--- config.mk ---
export PLATFORM = ihp-sg13g2
export DESIGN_NAME = mem_1r1w_masked_ctrl
export DESIGN_NICKNAME = d
export VERILOG_FILES = /design/src/rtl/mem_1r1w_masked_ctrl.sv
export SDC_FILE = /design/constraint.sdc
export NUM_CORES = 1
export LEC_CHECK = 0
export BUFFER_PORTS_ARGS = -buffer_cell sg13g2_buf_2
export CAP_MARGIN = 10
export CORE_ASPECT_RATIO = 1.2
export CORE_MARGIN = 24
export CORE_UTILIZATION = 48
export CTS_BUF_LIST = sg13g2_buf_16
export CTS_CLUSTER_SIZE = 6
export DETAILED_ROUTE_END_ITERATION = 8
export GPL_ROUTABILITY_DRIVEN = 0
export HOLD_SLACK_MARGIN = 0.02
export PLACE_DENSITY = 0.89
export SYNTH_ARGS = -nofsm -noshare
export SYNTH_HDL_FRONTEND = slang
export SYNTH_SLANG_ARGS = --single-unit
--- constraint.sdc ---
create_clock -name clock -period 3.2 [get_ports clock]
set_input_delay 0.96 -clock clock [delete_from_list [all_inputs] [get_ports clock]]
set_output_delay 0.96 -clock clock [all_outputs]
set_load 0.02 [all_outputs]
--- src/rtl/mem_1r1w_masked_ctrl.sv ---
// Sequencer/arbiter for a 1R1W byte-masked memory macro: zero-fills after reset, then
// round-robins two requesters independently on the read and write ports.
module mem_1r1w_masked_ctrl #(
  parameter int DEPTH = 48,
  parameter int AW    = 6,
  parameter int DW    = 64,
  parameter int MW    = 8
) (
  input  logic          clock,
  input  logic          reset_n,
  input  logic          req0_valid,
  output logic          req0_ready,
  input  logic          req0_write,
  input  logic [AW-1:0] req0_addr,
  input  logic [DW-1:0] req0_wdata,
  input  logic [MW-1:0] req0_wmask,
  input  logic          req1_valid,
  output logic          req1_ready,
  input  logic          req1_write,
  input  logic [AW-1:0] req1_addr,
  input  logic [DW-1:0] req1_wdata,
  input  logic [MW-1:0] req1_wmask,
  output logic          rsp0_valid,
  output logic [DW-1:0] rsp0_data,
  output logic          rsp0_err,
  output logic          rsp1_valid,
  output logic [DW-1:0] rsp1_data,
  output logic          rsp1_err,
  output logic          init_busy,
  output logic [AW-1:0] R0_addr,
  output logic          R0_en,
  input  logic [DW-1:0] R0_data,
  output logic [AW-1:0] W0_addr,
  output logic          W0_en,
  output logic [DW-1:0] W0_data,
  output logic [MW-1:0] W0_mask
);

  localparam logic [0:0]    ST_INIT = 1'b0;
  localparam logic [0:0]    ST_RUN  = 1'b1;
  localparam logic [AW:0]   DEPTH_L = (AW+1)'(DEPTH);
  localparam logic [AW-1:0] LAST    = AW'(DEPTH - 1);

  logic [0:0]    state_q, state_d;
  logic [AW-1:0] cnt_q, cnt_d;
  logic          wr_ptr_q, wr_ptr_d, rd_ptr_q, rd_ptr_d;
  logic          rsp_v_q, rsp_v_d, rsp_id_q, rsp_id_d, rsp_err_q, rsp_err_d;
  logic [MW-1:0] fwd_mask_q, fwd_mask_d;
  logic [DW-1:0] fwd_data_q, fwd_data_d;

  logic          run;
  logic          wr_c0, wr_c1, rd_c0, rd_c1;
  logic          wr_any, rd_any, wr_gnt, rd_gnt;
  logic [AW-1:0] wr_addr, rd_addr;
  logic [DW-1:0] wr_data, merged, rsp_data;
  logic [MW-1:0] wr_mask;
  logic          wr_inr, rd_inr, wr_fire, rd_fire;

  assign run    = (state_q == ST_RUN);
  assign wr_c0  = run & req0_valid & req0_write;
  assign wr_c1  = run & req1_valid & req1_write;
  assign rd_c0  = run & req0_valid & ~req0_write;
  assign rd_c1  = run & req1_valid & ~req1_write;
  assign wr_any = wr_c0 | wr_c1;
  assign rd_any = rd_c0 | rd_c1;
  // With both contending the pointer picks; otherwise the sole contender (req1 iff only it).
  assign wr_gnt = (wr_c0 & wr_c1) ? wr_ptr_q : wr_c1;
  assign rd_gnt = (rd_c0 & rd_c1) ? rd_ptr_q : rd_c1;

  assign req0_ready = (wr_any & ~wr_gnt) | (rd_any & ~rd_gnt);
  assign req1_ready = (wr_any &  wr_gnt) | (rd_any &  rd_gnt);

  assign wr_addr = wr_gnt ? req1_addr  : req0_addr;
  assign wr_data = wr_gnt ? req1_wdata : req0_wdata;
  assign wr_mask = wr_gnt ? req1_wmask : req0_wmask;
  assign rd_addr = rd_gnt ? req1_addr  : req0_addr;
  assign wr_inr  = ({1'b0, wr_addr} < DEPTH_L);
  assign rd_inr  = ({1'b0, rd_addr} < DEPTH_L);
  assign wr_fire = wr_any & wr_inr;
  assign rd_fire = rd_any & rd_inr;

  assign init_busy = ~run;
  assign R0_en     = rd_fire;
  assign R0_addr   = rd_addr;

  // Zero-fill write is gated by reset_n so the macro sees no write while reset is held.
  always_comb begin
    W0_en   = wr_fire;
    W0_addr = wr_addr;
    W0_data = wr_data;
    W0_mask = wr_mask;
    if (!run) begin
      W0_en   = reset_n;
      W0_addr = cnt_q;
      W0_data = '0;
      W0_mask = '1;
    end
  end

  always_comb begin
    state_d    = state_q;
    cnt_d      = cnt_q;
    wr_ptr_d   = wr_ptr_q;
    rd_ptr_d   = rd_ptr_q;
    rsp_v_d    = rd_any;
    rsp_id_d   = rd_gnt;
    rsp_err_d  = rd_any & ~rd_inr;
    fwd_mask_d = (rd_fire && wr_fire && (rd_addr == wr_addr)) ? wr_mask : '0;
    fwd_data_d = wr_data;
    if (!run) begin
      cnt_d = cnt_q + 1'b1;
      if (cnt_q == LAST) begin
        state_d = ST_RUN;
        cnt_d   = '0;
      end
    end
    if (wr_any) wr_ptr_d = ~wr_gnt;
    if (rd_any) rd_ptr_d = ~rd_gnt;
  end

  always_comb begin
    merged = '0;
    for (int unsigned i = 0; i < MW; i++) begin
      merged[8*i +: 8] = fwd_mask_q[i] ? fwd_data_q[8*i +: 8] : R0_data[8*i +: 8];
    end
    rsp_data = (rsp_v_q && !rsp_err_q) ? merged : '0;
  end

  assign rsp0_valid = rsp_v_q & ~rsp_id_q;
  assign rsp1_valid = rsp_v_q &  rsp_id_q;
  assign rsp0_err   = rsp0_valid & rsp_err_q;
  assign rsp1_err   = rsp1_valid & rsp_err_q;
  assign rsp0_data  = rsp_id_q ? '0 : rsp_data;
  assign rsp1_data  = rsp_id_q ? rsp_data : '0;

  always_ff @(posedge clock or negedge reset_n) begin
    if (!reset_n) begin
      state_q    <= ST_INIT;
      cnt_q      <= '0;
      wr_ptr_q   <= 1'b0;
      rd_ptr_q   <= 1'b0;
      rsp_v_q    <= 1'b0;
      rsp_id_q   <= 1'b0;
      rsp_err_q  <= 1'b0;
      fwd_mask_q <= '0;
      fwd_data_q <= '0;
    end else begin
      state_q    <= state_d;
      cnt_q      <= cnt_d;
      wr_ptr_q   <= wr_ptr_d;
      rd_ptr_q   <= rd_ptr_d;
      rsp_v_q    <= rsp_v_d;
      rsp_id_q   <= rsp_id_d;
      rsp_err_q  <= rsp_err_d;
      fwd_mask_q <= fwd_mask_d;
      fwd_data_q <= fwd_data_d;
    end
  end

endmodule

==> results by group <==
Clock tree
  – Clock transition at path regs: 0.02 ns
  – Hold Buf Count CTS: 0
  – CTS Buf Count: 17
  – CTS sink count: 84
  – H-Tree Depth: 4
  – CTS tree: built
  – Maximum clock insertion buffer count: 2
  – Post_cts resized: 0
  – CTS root buffer: buf_16
  – Worst-skew pair later-pin latency: between 0.2 and 0.25 ns
  – Setup Fix Bufs, Post-CTS: 0

Job
  – Max Cap Violations: 0

STA
  – Max frequency: 0.3313 GHz
  – WHS: 0.2977 ns
  – RSZ-0062 raised after global routing: no
  – Max-fanout violation count: 1
  – Hold Fails Final Rpt: 0
  – Setup TNS: 0 ns
  – Pins Over Slew Limit: 0
  – Setup-failing EPs final: 0
  – Part of the cycle the worst path needs: 0.9433
  – Clk_skew: 0.002724 ns
  – Max transition margin: 0.7607
  – Crit path time final: 3.018 ns
  – Worst-Margin Slew: 0.6000 ns

Worst setup path
  – Arrival time worst endpoint: just over 2 ns
  – WS Path Type: input port to primary output
  – CP required: roughly 2.2 ns
  – Crit start category: input port
  – CP max FO: 8
  – Worst Setup End Kind: primary output

Pwr
  – Gate power share: 0.189
  – Flop pwr share: 0.462
  – Clock network fraction of design power: 0.349
  – Peak VDD IR: 4.040 mV
  – PD cells: 216.6 mW/mm²
  – Psw: 673.3 µW
  – Design internal power: 2544 µW
  – Sw frac: 0.2093
  – Leak: 0.4900 µW

Cells and area
  – Fillcell total: 958
  – Nets: 1,274
  – Final instance area: 0.01485 mm²
  – P&R area growth vs syn: 45.55%
  – Share of layout cells above drive strength 1: 0.4527
  – # diodes: 0

Synthesis
  – Top-count cell post-synth: and2_1
  – Cell count after synthesis: 566
  – Post-Syn Area: a little over 0.01 mm²
  – #FFs+latches synth: 84
  – Main flop type after synthesis: dfrbpq_1
  – Synth cell types: 29
  – Post-synthesis sequential area ratio: 0.4032
  – Mapped Nets: a little under 800
  – Post-synth top cells: and2_1, mux2_1, dfrbpq_1, buf_1, nand2_1
  – Area contributors post-synth: dfrbpq_1, mux2_1, and2_1
  – Mapped Avg Cell Area: ~18 µm²
  – Yosys top cell area share: 0.4032
  – Synth area leader: dfrbpq_1
  – Synthesis Warnings: 1

Floorplanning
  – Die Wd: 181.1 µm
  – Top Ports: 447
  – Die Ht: 207.7 µm
  – Die area: around 0.038 mm²
  – Total core area: 0.02061 mm²
  – Core Rows: 41
  – Starting Density: 0.4953
  – # Taps: 0

GRT
  – First-pass GRT wire length: 51.34 mm
  – Initial antenna violation count: 0
  – GRT Total Usage: 0.1287
  – Vias in the first global route: 5,886
  – GRT overflow: 0
  – Largest net degree at the start of global routing: 17

Drt
  – DRT Pass-1 Iters: 4
  – WL final: 37.40 mm
  – Metal3 routed WL: 16.07 mm
  – Routed vias: 5,774
  – Drt initial violations: 324
  – Antenna Nets Post-Route: 0
  – Vias per cell: about 5.5
  – Average wire per standard cell: about 35 µm
  – Wl on Metal2: 20.36 mm
  – Wire length on Metal4: 968 µm
  – Post-route DRC: 0

Placement
  – DP Area: 0.01402 mm²
  – I/O Buffers: roughly 450
  – Post-DP HPWL: 32.58 mm

Status
  – Status: complete, but fails checks
  – Failing checks: max-fanout violations

Worst hold path
  – Hold WC Path Type: flip-flop to flip-flop
layout make-up:
class                      count  area, µm²  area share
clock buffer                  17      771.1     0.05191
inverter                       5      32.66    0.002199
clock inverter                12      65.32    0.004397
sequential                    84       4115      0.2770
multi-input combinational    431       5352      0.3603
timing repair buffer         509       4518      0.3041
final timing paths:
| check | slack [ns] | cells after the start | end | from |
|---|---|---|---|---|
| setup / recovery | 0.18 | 8 | W0_data[24] | req0_valid |
| hold / removal | 0.30 | 1 | cnt_q[3]$_DFFE_PN0N_ | cnt_q[3]$_DFFE_PN0N_ |
| setup reg to reg | 1.65 | 6 | fwd_mask_q[3]$_DFF_PN0_ | run$_DFF_PN0_ |
| hold reg to reg | 0.30 | 1 | cnt_q[3]$_DFFE_PN0N_ | cnt_q[3]$_DFFE_PN0N_ |
| max in group asynchronous | 1.09 | 6 | fwd_data_q[41]$_DFF_PN0_ | reset_n |
| min in group asynchronous | 1.16 | 2 | run$_DFF_PN0_ | reset_n |
kinds of logic (layout without fill, tap and decap cells):
group / after synthesis / count (layout) / share of synthesized area
AO/OA/AOI/OAI: 21 / 21 / 0.02079
XOR/XNOR: 8 / 8 / 0.01138
buffers and inverters: 51 / 543 / 0.07236
flip-flops: 84 / 84 / 0.4032
multiplexers: 149 / 149 / 0.2649
AND/OR/NAND/NOR: 253 / 253 / 0.2274
power groups by stage:
stage,registers [µW],clock network (µW),logic [µW]
after floorplan,1490,0,343
after global placement,1490,0,591
after detailed placement,1500,0,603
after CTS,1490,1130,607
after global routing,1490,1180,647
final,1490,1120,607
routing by layer:
metal / track usage / vias to the layer above / share of wire
Metal5: 0 / - / 0
Metal4: 0.0009679 / 0 / 0.026
Metal3: 0.1959 / 134 / 0.43
Metal2: 0.3359 / 2709 / 0.54
Metal1: - / 2931 / -
state kept, by name, summed over array words and instances (netlist names):
name / count
run: 1
rsp_id_q: 1
rsp_v_q: 1
cnt_q: 6
rsp_err_q: 1
rd_ptr_q: 1
wr_ptr_q: 1
fwd_mask_q: 8
fwd_data_q: 64
cell usage in the layout, fill, tap and decap left out:
| cell type | instances |
|---|---|
| a21oi_1 | 11 |
| or2_1 | 2 |
| dfrbpq_1 | 84 |
| nand2_1 | 16 |
| buf_2 | 450 |
| and3_2 | 9 |
| nand4_1 | 3 |
| and3_1 | 2 |
| inv_1 | 16 |
| o21ai_1 | 3 |
| nand3b_1 | 3 |
| a22oi_1 | 3 |
| mux2_1 | 149 |
| xor2_1 | 5 |
| buf_16 | 17 |
| inv_4 | 1 |
| xnor2_1 | 3 |
| nor4_1 | 1 |
| nand2_2 | 1 |
| nor3_1 | 9 |
| nor2b_1 | 4 |
| nor2_1 | 3 |
| a21o_1 | 3 |
| and2_1 | 196 |
| buf_4 | 1 |
| a221oi_1 | 1 |
| buf_1 | 58 |
| nand2b_1 | 4 |
critical path, cell delays in order:
cell,delay [ns]
buf_2,0.08
nand3b_1,0.13
nand2_2,0.10
buf_4,0.14
buf_1,0.22
mux2_1,0.22
and2_1,0.09
buf_2,0.11
metrics by stage:
step                      power [µW]  setup WS (ns)  cells  utilization
after floorplan                 1829         0.4990    566            -
after global placement          2086         0.2577   1028       0.6799
after detailed placement        2099         0.1976   1029       0.6803
after CTS                       3228         0.1864   1058       0.7209
after global routing            3311        0.09405   1058       0.7209
final                           3217         0.1815   1058       0.7209
(Power assumes the default switching activity.)
